--- src/rtl/bin_to_bcd_display_if.sv ---
// Interface bundling the request/response signals of bin_to_bcd_display.
// The master drives start/value (the arithmetic datapath). The slave is the
// converter, which returns status and the three BCD digits for the
// char_7seg decoders.
interface bin_to_bcd_display_if #(
    parameter int WIDTH = 10
);
    logic             start;
    logic [WIDTH-1:0] value;
    logic             busy;
    logic             done;
    logic             overflow;
    logic [3:0]       bcd1;
    logic [3:0]       bcd10;
    logic [3:0]       bcd100;

    modport master (
        output start,
        output value,
        input  busy,
        input  done,
        input  overflow,
        input  bcd1,
        input  bcd10,
        input  bcd100
    );

    modport slave (
        input  start,
        input  value,
        output busy,
        output done,
        output overflow,
        output bcd1,
        output bcd10,
        output bcd100
    );
endinterface

--- src/rtl/bin_to_bcd_display.sv ---
// bin_to_bcd_display: sequential binary-to-BCD converter (shift-and-add-3).
//
// A start in IDLE captures the unsigned operand. WIDTH adjust-and-shift
// iterations follow, one per clock. One final cycle then registers the three
// low BCD digits and pulses done. Operands above 999 saturate to 9,9,9 and
// raise overflow. Overflow holds until the next done.
//
// Optional feature: define BCD_LEADING_BLANK_EN to replace leading zero digits
// with 4'hF, which is the blank code of the display decoder. Only bcd100 and
// bcd10 can be blanked, and only on a done cycle. Reset values stay 0.
module bin_to_bcd_display #(
    parameter int WIDTH = 10
) (
    input  logic                  clock,
    input  logic                  reset_n,
    bin_to_bcd_display_if.slave   bus
);

    // The counter must hold the value WIDTH itself, not only WIDTH-1.
    localparam int CNT_W = $clog2(WIDTH + 1);

    typedef enum logic {
        IDLE  = 1'b0,
        SHIFT = 1'b1
    } state_t;

    state_t           state;
    state_t           state_next;

    logic             accept;
    logic             shift_en;
    logic             finish;

    logic [WIDTH-1:0] bin_q;
    logic [19:0]      scratch_q;
    logic [CNT_W-1:0] cnt_q;
    logic             ovf_pend_q;

    logic             busy_q;
    logic             done_q;
    logic             overflow_q;
    logic [3:0]       bcd1_q;
    logic [3:0]       bcd10_q;
    logic [3:0]       bcd100_q;

    logic [11:0]      digits_fmt;

    // Add 3 to every BCD digit that is 5 or more, so that the following
    // left shift carries correctly into the next decimal digit.
    function automatic logic [19:0] add3_digits(input logic [19:0] s);
        logic [19:0] r;
        logic [3:0]  d;
        r = s;
        for (int i = 0; i < 5; i++) begin
            d = s[4*i +: 4];
            if (d >= 4'd5) begin
                r[4*i +: 4] = d + 4'd3;
            end
        end
        return r;
    endfunction

    // Operands that do not fit in three digits display as 9,9,9.
    function automatic logic [11:0] saturate_digits(input logic [11:0] d,
                                                    input logic        ovf);
        return ovf ? 12'h999 : d;
    endfunction

    // Leading-zero suppression. The units digit is always shown.
    function automatic logic [11:0] blank_leading(input logic [11:0] d);
        logic [11:0] r;
        r = d;
`ifdef BCD_LEADING_BLANK_EN
        if (d[11:8] == 4'd0) begin
            r[11:8] = 4'hF;
            if (d[7:4] == 4'd0) begin
                r[7:4] = 4'hF;
            end
        end
`endif
        return r;
    endfunction

    // State register.
    always_ff @(posedge clock or negedge reset_n) begin
        if (!reset_n) begin
            state <= IDLE;
        end else begin
            state <= state_next;
        end
    end

    // Next-state logic and datapath step strobes. The cycle with cnt_q == 0
    // is the completion step, after the WIDTH shift iterations.
    always_comb begin
        state_next = state;
        accept     = 1'b0;
        shift_en   = 1'b0;
        finish     = 1'b0;
        case (state)
            IDLE: begin
                if (bus.start) begin
                    accept     = 1'b1;
                    state_next = SHIFT;
                end
            end
            SHIFT: begin
                if (cnt_q != '0) begin
                    shift_en = 1'b1;
                end else begin
                    finish     = 1'b1;
                    state_next = IDLE;
                end
            end
            default: begin
                state_next = IDLE;
            end
        endcase
    end

    // Conversion datapath: operand capture, then adjust-and-shift of
    // {scratch, binary}. A start while busy is ignored because it is only
    // honoured in IDLE.
    always_ff @(posedge clock or negedge reset_n) begin
        if (!reset_n) begin
            bin_q      <= '0;
            scratch_q  <= '0;
            cnt_q      <= '0;
            ovf_pend_q <= 1'b0;
        end else if (accept) begin
            bin_q      <= bus.value;
            scratch_q  <= '0;
            cnt_q      <= CNT_W'(WIDTH);
            ovf_pend_q <= (32'(bus.value) > 32'd999);
        end else if (shift_en) begin
            {scratch_q, bin_q} <= {add3_digits(scratch_q), bin_q} << 1;
            cnt_q              <= cnt_q - CNT_W'(1);
        end
    end

    // Units, tens and hundreds digits: saturation takes priority over blanking.
    assign digits_fmt = saturate_digits(blank_leading(scratch_q[11:0]), ovf_pend_q);

    // Output registers. Digits and overflow change only on completion.
    // busy covers exactly the shift iterations.
    always_ff @(posedge clock or negedge reset_n) begin
        if (!reset_n) begin
            busy_q     <= 1'b0;
            done_q     <= 1'b0;
            overflow_q <= 1'b0;
            bcd1_q     <= 4'd0;
            bcd10_q    <= 4'd0;
            bcd100_q   <= 4'd0;
        end else begin
            busy_q <= shift_en;
            done_q <= finish;
            if (finish) begin
                overflow_q <= ovf_pend_q;
                bcd100_q   <= digits_fmt[11:8];
                bcd10_q    <= digits_fmt[7:4];
                bcd1_q     <= digits_fmt[3:0];
            end
        end
    end

    assign bus.busy     = busy_q;
    assign bus.done     = done_q;
    assign bus.overflow = overflow_q;
    assign bus.bcd1     = bcd1_q;
    assign bus.bcd10    = bcd10_q;
    assign bus.bcd100   = bcd100_q;

endmodule

--- src/flat_wrapper.sv ---
// flat-port wrapper written by rule: the top's interface ports become plain ports
module bin_to_bcd_display_flat 
#(
    parameter int WIDTH = 10
)
  (clock, reset_n, bus_start, bus_value, bus_busy, bus_done, bus_overflow, bus_bcd1, bus_bcd10, bus_bcd100);
  bin_to_bcd_display_if #(.WIDTH(WIDTH)) bus_i ();
  input  logic clock;
  input  logic reset_n;
  input wire logic [$bits(bus_i.start)-1:0] bus_start;
  input wire logic [$bits(bus_i.value)-1:0] bus_value;
  output wire logic [$bits(bus_i.busy)-1:0] bus_busy;
  output wire logic [$bits(bus_i.done)-1:0] bus_done;
  output wire logic [$bits(bus_i.overflow)-1:0] bus_overflow;
  output wire logic [$bits(bus_i.bcd1)-1:0] bus_bcd1;
  output wire logic [$bits(bus_i.bcd10)-1:0] bus_bcd10;
  output wire logic [$bits(bus_i.bcd100)-1:0] bus_bcd100;
  assign bus_i.start = bus_start;
  assign bus_i.value = bus_value;
  assign bus_busy = bus_i.busy;
  assign bus_done = bus_i.done;
  assign bus_overflow = bus_i.overflow;
  assign bus_bcd1 = bus_i.bcd1;
  assign bus_bcd10 = bus_i.bcd10;
  assign bus_bcd100 = bus_i.bcd100;
  bin_to_bcd_display #(.WIDTH(WIDTH)) u_core (.clock(clock), .reset_n(reset_n), .bus(bus_i));
endmodule
--- config.mk ---
export PLATFORM = asap7
export DESIGN_NAME = bin_to_bcd_display_flat
export DESIGN_NICKNAME = d
export VERILOG_FILES = /design/src/rtl/bin_to_bcd_display_if.sv /design/src/rtl/bin_to_bcd_display.sv /design/src/flat_wrapper.sv
export SDC_FILE = /design/constraint.sdc
export NUM_CORES = 1
export LEC_CHECK = 0
export BUFFER_PORTS_ARGS = -buffer_cell BUFx2_ASAP7_75t_R
export CELL_PAD_IN_SITES_DETAIL_PLACEMENT = 1
export CELL_PAD_IN_SITES_GLOBAL_PLACEMENT = 2
export CORE_MARGIN = 2.5
export CORE_UTILIZATION = 40
export CORNER = TC
export DETAILED_ROUTE_END_ITERATION = 7
export PLACE_DENSITY_LB_ADDON = 0.1
export RECOVER_POWER = 50
export SYNTH_ARGS = -nofsm -noshare
export SYNTH_HDL_FRONTEND = slang
export SYNTH_SLANG_ARGS = --single-unit
--- constraint.sdc ---
# times in ps, capacitances in fF
create_clock -name clock -period 260 [get_ports clock]
set_input_delay 39 -clock clock [delete_from_list [all_inputs] [get_ports clock]]
set_output_delay 39 -clock clock [all_outputs]
set_load 1 [all_outputs]
Yosys cells after proc, flatten, opt, wreduce, memory -nomap -nowiden
Index checks and enable logic that the tools add are counted.
- register bits: 51
- latch bits: 0
- memory bits (writable): 0
- ROM bits: 0
- input port bits: 13
- word-level logic and storage cells: 45
- memories: 0
- add/sub/neg operators: 6
- multipliers: 0
- div/mod/pow operators: 0
- $lt $le $gt $ge: 6
- equal/unequal tests: 0
- shifts and indexed selects: 0
- mux-type cells: 19
- bitwise gates (word level): 1
- reduce and logical (&&, ||, !) cells: 2
- operators by type and width (kind ; number):
    2-to-1 mux 20 bit ; 2
    2-to-1 mux 4 bit ; 6
    >= comparator 4 x 3 -> 1 bit (second input constant) ; 5
    2-to-1 mux 10 bit ; 2
    adder 4 x 2 -> 4 bit (second input constant) ; 4
    2-to-1 mux 12 bit ; 1
    > comparator 10 bit (second input constant) ; 1
    2-to-1 mux 1 bit ; 6
    nonzero test 4 bit ; 1
    subtractor 4 x 1 -> 4 bit (second input constant) ; 1
    adder 3 x 2 -> 3 bit (second input constant) ; 1
    2-to-1 mux 3 bit ; 1
    one-hot mux 1 bit (2 select lines) ; 1
    nonzero test 2 bit ; 1
    NOT 1 bit ; 1

Longest topological paths before layout
Gate-level depths: netlist (run 1).
- word-level depth: 5
- mapped depth: 6
- mapped depth without buffers: 3

Least setup slack after synthesis (run 1)
OpenSTA, ideal clock, no wires.
- path type: flip-flop to flip-flop
- from: reg u_core.cnt_q[0]
- to: reg u_core.cnt_q[1]
- arrival time: 202.3 ps
- required time: 232.9 ps
- path slack: 30.6 ps
- stages on the path, launching flop included: 6
- buffers on the path: 2
- period minus slack after synthesis: 229.4 ps
- cell sequence: DFFASRHQNx1 -> AND4x1 -> BUFx6f -> BUFx3 -> OR4x1 -> NAND3x1
- longest elaborated chain between the ends: 4
- elaborated cells between the ends (all ways): 7
- RTL lines (element ; line ; RTL):
    start, declared ; bin_to_bcd_display.sv:36 ; logic [CNT_W-1:0] cnt_q;
    start signal, assigned ; bin_to_bcd_display.sv:133 ; cnt_q <= CNT_W'(WIDTH);
    start signal, assigned ; bin_to_bcd_display.sv:137 ; cnt_q <= cnt_q - CNT_W'(1);
    parallel branches: the longest is 4 deep, another holds subtractor 4 x 1 -> 4 bit ; n/a ;
Parallel ways; which one is timed is not known. The select of a mux whose other input is x is not followed.
A chain may end at the register's enable or synchronous reset.

Worst setup path in the final report (run 1)
- from: reg u_core.cnt_q[0]
- to: reg u_core.scratch_q[0]
- longest elaborated chain between the ends: 4
- RTL lines (element ; line ; RTL):
    nonzero test 4 bit ; bin_to_bcd_display.sv:108 ; if (cnt_q != '0) begin
    2-to-1 mux 1 bit ; bin_to_bcd_display.sv:108 ;
    2-to-1 mux 1 bit ; bin_to_bcd_display.sv:100 ; case (state)
    nonzero test 2 bit (no line) ; n/a ;
    end signal, assigned ; bin_to_bcd_display.sv:136 ; {scratch_q, bin_q} <= {add3_digits(scratch_q), bin_q} << 1;
    end, declared ; bin_to_bcd_display.sv:35 ; logic [19:0] scratch_q;
No other way between the ends.

==> results of run 1 <==
-- layer usage --
layer  GRT usage (%)  vias to the layer above  part of all wire, %
M4              1.60                       20                  6.1
M3              8.18                       80                   47
M6                 0                        0                    0
M7                 0                        -                    0
M1                 -                      962                    -
M5              1.09                        0                  2.3
M2              10.3                     1407                   45
-- worst paths after layout --
| path | from | end | slack [ps] | cells after the start |
|---|---|---|---|---|
| setup / recovery | u_core.cnt_q[0] | u_core.scratch_q[0] | 13 | 4 |
| hold / removal | bus_value[9] | u_core.bin_q[9] | 10 | 2 |
| setup reg to reg | u_core.cnt_q[0] | u_core.scratch_q[0] | 13 | 4 |
| hold reg to reg | u_core.bus.overflow | u_core.bus.overflow | 55 | 1 |
| max in group asynchronous | reset_n | u_core.bin_q[2] | 206 | 1 |
| min in group asynchronous | reset_n | u_core.bus.done | 15 | 1 |
-- worst register-to-register path, stage delays in order (launching register included) --
cell         delay, ps
DFFASRHQNx1         83
AND4x1              46
BUFx3               41
OA211x2             46
AO21x1              16
-- layout make-up --
class	instances	area, um^2	area share [%]
sequential	43	16.3	39.9
multi-input combinational	143	15.2	37.2
clock inverter	1	0.0729	0.178
timing repair buffer	37	2.89	7.06
clock buffer	6	0.437	1.07
tie	43	1.88	4.60
tap	68	1.98	4.85
inverter	48	2.11	5.17
-- sequential cells by signal, indices dropped and copies added, names as in the netlist --
name / count
u_core.state: 1
u_core.bus.bcd1: 4
u_core.ovf_pend_q: 1
u_core.bus.done: 1
u_core.bus.busy: 1
u_core.scratch_q: 12
u_core.bus.bcd100: 4
u_core.cnt_q: 4
u_core.bus.bcd10: 4
u_core.bus.overflow: 1
u_core.bin_q: 10
-- power by group through the flow --
stage,Sequential [uW],Combinational [uW],Clock [uW]
after floorplan,381,404,0
after global placement,397,465,0
after detailed placement,399,468,0
after CTS,391,470,89.3
after global routing,397,496,95.2
final,390,464,87.5
-- cells in the final DEF (no fill, tap or decap), types with 2 or more instances in the layout --
master,instances
INVx1,47
DFFASRHQNx1,43
TIEHIx1,43
BUFx2,34
AO21x1,23
AND3x1,16
AND5x1,13
AND2x2,10
NOR3x1,9
OR3x1,9
AOI21x1,8
BUFx3,8
OA21x2,7
OA211x2,7
NOR2x1,6
AO32x1,6
AND4x1,5
NAND2x1,5
OR4x1,4
OR2x2,3
NAND3x1,2
OAI21x1,2
AO221x1,2
XNOR2x2,2
-- Yosys cell counts --
library cell	instances	share of area (%)
TIEHIx1	1	0.12
BUFx2	8	1.6
OA21x2	7	2.0
AND3x1	16	4.0
AND5x1	13	4.3
BUFx3	5	1.2
AOI21x1	8	2.6
NAND3x1	2	0.91
INVx1	47	5.8
OAI21x1	2	0.66
NOR2x2	1	0.41
BUFx12f	1	0.74
OR2x2	3	0.74
DFFASRHQNx1	43	46
OA211x2	7	2.3
OR3x1	9	2.2
BUFx6f	3	1.2
AND2x2	10	2.5
NOR2x1	6	1.5
AO221x1	2	0.82
AO21x1	23	5.7
NAND2x1	5	1.2
OR4x1	4	1.2
AO31x2	1	0.66
AND4x1	5	1.4
OAI22x1	1	0.41
AO222x2	1	0.49
XNOR2x2	2	0.91
INVx2	1	0.16
NOR3x1	9	4.1
AO32x1	6	2.0
-- cell families (layout without fill, tap and decap cells) --
logic type | Yosys count | after routing | share of synthesized area (%)
and+or+nand+nor | 83 | 83 | 24.4
buffers and inverters | 65 | 92 | 10.8
AOI/OAI and AO/OA | 58 | 58 | 17.7
DFF | 43 | 43 | 46.1
xor gates and xnor gates | 2 | 2 | 0.906
other | 1 | 43 | 0.124
-- timing repair --
item / in CTS / in global routing
setup endpoints to repair: 0 / 0
hold endpoints to repair: 1 / 0
hold buffers: 1 / 0
resized for setup: 0 / 0
-- metrics by stage --
step / cell area [um^2] / cells / util, %
finish: 40.9 / 389 / 47.7
CTS: 40.9 / 389 / 47.7
global placement: 40.3 / 381 / 47.0
global route: 40.9 / 389 / 47.7
detailed placement: 40.3 / 381 / 47.0
floorplan: 37.2 / 294 / -
==> impl_metrics.toml, run 1 <==
[run_status]
outcome = "complete, no violations"

[floorplanning]
dieHeight_um = 14.4
rows = 34
core_um2 = 85.8
ios = 28
start_util_pct = 41.3
die_w_um = 14.4
dieArea_um2 = 208

[timing]
skew_ps = 4.98
finalHoldViolCount = 0
finalMaxSlewViolations = 0
holdWs_ps = 9.60
max-slew-margin-rel_pct = 41.2
rsz0062_at_grt = "no"
worst_pin_slew_ps = 188
period_needed_ps = 247
fmax_mhz = 4050
finalSetupViolCount = 0
post-route-period-util_pct = 95.0
worst_slack_ps = 13.1
setup_tns_ps = 0

[critical_path]
crit_path_max_incr_delay_ps = 83
cp_max_fo = 18
cp_top_family = "flip-flops"
crit_type = "reg -> reg"
cp_num_buf_inv = 1
crit_slowest_cell = "DFFASRHQNx1"
arrival_ps = 285
worstPathRequired_ps = 298
cp-end-kind = "flop"
worstPathCellList = "AND4x1, BUFx3, OA211x2, AO21x1"
crit_path_start_kind = "flop"

[global_routing]
grt_pass1_wl_mm = 1.21
grt_max_degree = 44
overflow = 0
grt_usage_pct = 4.36
grt_pass1_vias = 2357

[placement]
gp_congestion = 0.533
port_buffers = 27
dpl.hpwl_um = 540
place_ws_ps = 22.8

[synth]
synth_cells = 252
netlist_area_um2 = 35.4
yosysUniqueCellTypes = 31
syn_avg_cell_area_um2 = 0.140
ys_seq_elements = 43
yosysSeqAreaShare_pct = 46.1
ys_warn_count = 1

[final_layout]
syn_to_final_growth_pct = 15.5
diodes = 0
drive_gt1_share_pct = 24.0
nets = 334
num-fill-cells = 608

[pwr]
vdd_drop_max_v = 0.00452
power.switching_uw = 387
combPwrFrac_pct = 49.3
swShare_pct = 41.1
p_int_uw = 554
pwr-share-clk_pct = 9.3
p_per_area_nw_per_um2 = 23000
p_total_uw = 941
p_seq_share_pct = 41.4
p_leak_uw = 0.0256

[cts]
clockBufferDepth = 2
root_buffer = "BUFx2"
tritoncts = "built"
htreeDepth = 2
cts_buffers = 5
clk_pin_slew_ps = 38
cts_setup_buffers = 0
clk_latency_ps = 54
cts_num_sinks = 43

[run]
maxCapViolations = 0

[route]
drc = 0
num_vias = 2469
wirelength_um = 740
wl_m4_um = 45
drt-wirelength-per-cell_um = 1.90
drt-initial-drc-count = 94
wl_m3_um = 346
dr.pass1.iters = 3
m2Wirelength_um = 331
detail-route-antenna-nets = 0
viasPerCell = 6.35

[min_path]
hold_path_class = "in -> reg"
No activity file was read; power rests on OpenSTA's default activity.
==> run 2: changes to the inputs <==
CELL_PAD_IN_SITES_DETAIL_PLACEMENT = 0   (was 1)
CELL_PAD_IN_SITES_GLOBAL_PLACEMENT = 1   (was 2)
CORE_UTILIZATION = 48   (was 40)
==> impl_metrics.toml, run 2 (synthesis gave the netlist of run 1 again) <==
[critical_path]
worstPathRequired_ps = 298
crit_path_start_kind = "flop"
crit_type = "reg -> reg"
arrival_ps = 278
cp-end-kind = "flop"
cp_max_fo = 14

[floorplanning]
ios = 28
die_w_um = 13.6
rows = 31
core_um2 = 71.4
dieArea_um2 = 185
dieHeight_um = 13.6
start_util_pct = 49.6

[timing]
max-slew-margin-rel_pct = 41.3
finalHoldViolCount = 0
post-route-period-util_pct = 92.3
finalMaxSlewViolations = 0
period_needed_ps = 240
setup_tns_ps = 0
holdWs_ps = 10.1
finalSetupViolCount = 0
rsz0062_at_grt = "no"
worst_pin_slew_ps = 188
skew_ps = 6.62
worst_slack_ps = 20.1
fmax_mhz = 4170

[route]
wirelength_um = 681
num_vias = 2431
m2Wirelength_um = 282
viasPerCell = 6.28
wl_m4_um = 66
drt-initial-drc-count = 50
dr.pass1.iters = 2
drc = 0
detail-route-antenna-nets = 0
drt-wirelength-per-cell_um = 1.76
wl_m3_um = 313

[final_layout]
nets = 337
fin_util_pct = 57.8
final_cell_mix = "47 x INVx1, 43 x DFFASRHQNx1, 43 x TIEHIx1, 34 x BUFx2, 23 x AO21x1"
num-fill-cells = 426
stdcell_count = 387
top_regs = "u_core.scratch_q x12, u_core.bin_q x10"
syn_to_final_growth_pct = 16.6
top_register = "u_core.scratch_q"
diodes = 0
drive_gt1_share_pct = 24.6
layout_commonest_cell = "INVx1"
largest_reg_flops = 12

[global_routing]
overflow = 0
grt_usage_pct = 4.62
grt_max_degree = 44
grt_pass1_vias = 2293
grt_pass1_wl_mm = 1.12

[pwr]
pwr-share-clk_pct = 11.6
p_per_area_nw_per_um2 = 23600
p_leak_uw = 0.0263
p_int_uw = 587
swShare_pct = 39.6
combPwrFrac_pct = 49.1
vdd_drop_max_v = 0.00579
power.switching_uw = 385
p_seq_share_pct = 39.2

[run_status]
outcome = "complete, no violations"

[placement]
gp_congestion = 0.522
place_inst = 378
place_ws_ps = 30.3
port_buffers = 27
dpl.hpwl_um = 510

[cts]
htreeDepth = 2
clk_latency_ps = 55
cts_buffers = 5
root_buffer = "BUFx2"
cts_num_sinks = 43
tritoncts = "built"
clockBufferDepth = 2
clk_pin_slew_ps = 37

[run]
maxCapViolations = 0

[min_path]
hold_path_class = "in -> reg"
-- run 2: cell types whose count changed in the layout (fill, tap and decap cells not counted) --
cell,before,now
BUFx10,0,1
BUFx3,8,9
NOR2x1,6,7
NOR2x2,1,0
BUFx8,0,1
BUFx6f,1,2
-- run 2: path summary, 6_finish.rpt --
path | slack, ps | endpoint | cells past startpoint | startpoint
worst min-delay path | 10 | u_core.bin_q[9] | 2 | bus_value[9]
min in group asynchronous | 17 | u_core.bus.bcd10[0] | 1 | reset_n
worst max-delay path | 20 | u_core.bin_q[1] | 3 | u_core.state
max in group asynchronous | 205 | u_core.bin_q[7] | 1 | reset_n
worst max register to register | 20 | u_core.bin_q[1] | 3 | u_core.state
worst min register to register | 56 | u_core.bus.bcd10[3] | 1 | u_core.bus.bcd10[3]
-- run 2: critical path, stage by stage (launching register included) --
cell         delay [ps]
DFFASRHQNx1          83
BUFx3                40
NOR2x1               54
AO221x1              45
-- run 2: layout make-up --
type	instances	area, um^2	area share [%]
sequential	43	16.3	39.5
timing repair buffer	40	3.19	7.74
tap	62	1.81	4.38
clock inverter	1	0.0729	0.177
tie	43	1.88	4.56
clock buffer	7	0.744	1.80
multi-input combinational	143	15.1	36.7
inverter	48	2.11	5.12
-- run 2: what timing repair did --
action | in CTS | in global routing
setup endpoints to repair | 0 | 0
gates resized for setup | 0 | 0
hold buffers | 1 | 0
setup buffers | 0 | 0
endpoints found under the hold margin | 1 | 0
-- run 2: routing by layer --
metal	vias to the layer above	part of all wire [%]	track usage, %
M6	0	0	0
M4	14	9.7	1.66
M3	118	46	8.82
M7	-	0	0
M5	0	2.6	1.24
M1	969	-	-
M2	1330	41	10.7
-- run 2: power by group through the flow --
stage | combinational, uW | clock [uW] | sequential [uW]
after floorplan | 404 | 0 | 381
after global placement | 481 | 0 | 389
after detailed placement | 482 | 0 | 389
after CTS | 484 | 116 | 382
after global routing | 507 | 122 | 389
final | 478 | 113 | 382
-- run 2: through the flow --
stage	area [um^2]	power (uW)
final	41.3	972
after CTS	41.3	982
after global placement	40.4	870
after detailed placement	40.4	872
after global routing	41.3	1020
after floorplan	37.2	785
==> run 3: changes to the inputs <==
GPL_TIMING_DRIVEN = 0   (was unset)
clock period = 272 ps   (was 260 ps; I/O delays follow)
==> impl_metrics.toml, run 3 (synthesis gave the netlist of run 1 again) <==
[run_status]
outcome = "complete, no violations"

[final_layout]
num-fill-cells = 436
final_cell_area_um2 = 41.7
nets = 341
drive_gt1_share_pct = 25.8
top_regs = "u_core.scratch_q x12, u_core.bin_q x10"
syn_to_final_growth_pct = 17.9
fin_util_pct = 58.4
layout_commonest_cell = "INVx1"
stdcell_count = 391
top_register = "u_core.scratch_q"
largest_reg_flops = 12
final_cell_mix = "47 x INVx1, 43 x DFFASRHQNx1, 43 x TIEHIx1, 41 x BUFx2, 23 x AO21x1"
diodes = 0

[global_routing]
grt_pass1_wl_mm = 1.16
grt_max_degree = 44
overflow = 0
grt_usage_pct = 4.82
grt_pass1_vias = 2320

[cts]
ctsResizeCount = 0
tritoncts = "built"
clk_pin_slew_ps = 44
htreeDepth = 2
cts_num_sinks = 43
root_buffer = "BUFx2"
clockBufferDepth = 2
clk_latency_ps = 57
cts_buffers = 5

[critical_path]
worstPathRequired_ps = 314
regToRegStartpoint = "u_core.state"
reg2regPathDepth = 5
cp-end-kind = "flop"
arrival_ps = 291
timing.rr.end = "u_core.bus.bcd1[1]"
crit_type = "reg -> reg"
rrSetupSlack_ps = 22
crit_path_start = "u_core.state"
crit_path_end = "u_core.bus.bcd1[1]"
cp_max_fo = 10
crit_path_start_kind = "flop"

[pwr]
pwr-share-clk_pct = 11.1
power.switching_uw = 381
p_seq_share_pct = 39.4
vdd_drop_max_v = 0.00464
combPwrFrac_pct = 49.5
p_leak_uw = 0.0274
swShare_pct = 40.6
p_int_uw = 558
p_per_area_nw_per_um2 = 22500

[timing]
post-route-period-util_pct = 91.8
worst_pin_slew_ps = 191
setup_tns_ps = 0
finalMaxSlewViolations = 0
fmax_mhz = 4010
worst_slack_ps = 22.3
finalHoldViolCount = 0
period_needed_ps = 250
skew_ps = 6.52
finalSetupViolCount = 0
max-slew-margin-rel_pct = 40.4
rsz0062_at_grt = "no"

[placement]
gp_congestion = 0.545
place_ws_ps = 27.6
place_inst = 382
dpl_cell_area_um2 = 40.9
port_buffers = 26
dpl.hpwl_um = 534

[route]
drc = 0
dr.pass1.iters = 4
detail-route-antenna-nets = 0
drt-wirelength-per-cell_um = 1.82
viasPerCell = 6.43
wirelength_um = 713
num_vias = 2514
drt-initial-drc-count = 115

[min_path]
hold_path_class = "in -> reg"

[floorplanning]
dieArea_um2 = 185
core_um2 = 71.4
ios = 28
start_util_pct = 49.6
die_w_um = 13.6
rows = 31
dieHeight_um = 13.6

[run]
maxCapViolations = 0
-- run 3: cell count changes in the layout (fill, tap and decap cells not counted) --
cell / change
BUFx2: +7
BUFx3: -5
BUFx12f: +1
BUFx6f: +1
BUFx8: -1
INVx5: +1
NOR2x1: -1
NOR2x2: +1
-- run 3: power groups by stage --
stage                     Sequential, uW  Combinational, uW  Clock (uW)
final                                371                465         104
after global placement               376                463           0
after global routing                 376                493         111
after detailed placement             378                466           0
after floorplan                      364                386           0
after CTS                            370                468         105
-- run 3: what timing repair did --
item | in CTS | in global routing
setup buffers | 0 | 0
endpoints found under the hold margin | 1 | 0
hold buffers | 1 | 0
-- run 3: per-layer routing --
layer	GRT usage, %	up-vias	share of wire, %	routed length [um]
M7	0	-	0	0
M6	0	0	0	0
M5	1.47	0	2.4	17
M4	1.68	19	8.8	63
M3	9.13	114	47	335
M2	11.2	1404	42	296
M1	-	977	-	-
-- run 3: layout make-up --
cell class,count,area (um^2),area share [%]
timing repair buffer,27,1.97,4.72
clock buffer,6,0.569,1.36
buffer,17,1.71,4.09
multi-input combinational,143,15.2,36.4
inverter,48,2.11,5.07
tie,43,1.88,4.51
sequential,43,16.3,39.1
tap,62,1.81,4.33
clock inverter,2,0.175,0.419
-- run 3: through the flow --
| stage | power [uW] | hold WS, ps |
|---|---|---|
| 6_report | 939 | 7.17 |
| 4_1_cts | 943 | 6.40 |
| 3_5_place_dp | 844 | 58.6 |
| 5_1_grt | 981 | 4.90 |
| 3_3_place_gp | 839 | 58.2 |
| 2_1_floorplan | 750 | 19.6 |
-- run 3: worst min path at each step --
stage | startpoint | endpoint | slack [ps] | cells after the start
floorplan | reset_n | u_core.bin_q[0] | 20 | 0
CTS | bus_value[9] | u_core.bin_q[9] | 6 | 2
detailed placement | u_core.bus.bcd10[0] | u_core.bus.bcd10[0] | 59 | 1
global route | bus_value[9] | u_core.bin_q[9] | 5 | 2
global placement | u_core.bus.bcd1[0] | u_core.bus.bcd1[0] | 58 | 1
finish | bus_value[9] | u_core.bin_q[9] | 7 | 2
-- run 3: critical path, stage by stage, from the launching register on --
cell and delay, ps:
DFFASRHQNx1 63, BUFx2 35, INVx2 28, BUFx2 42
AND5x1 46, AO21x1 18
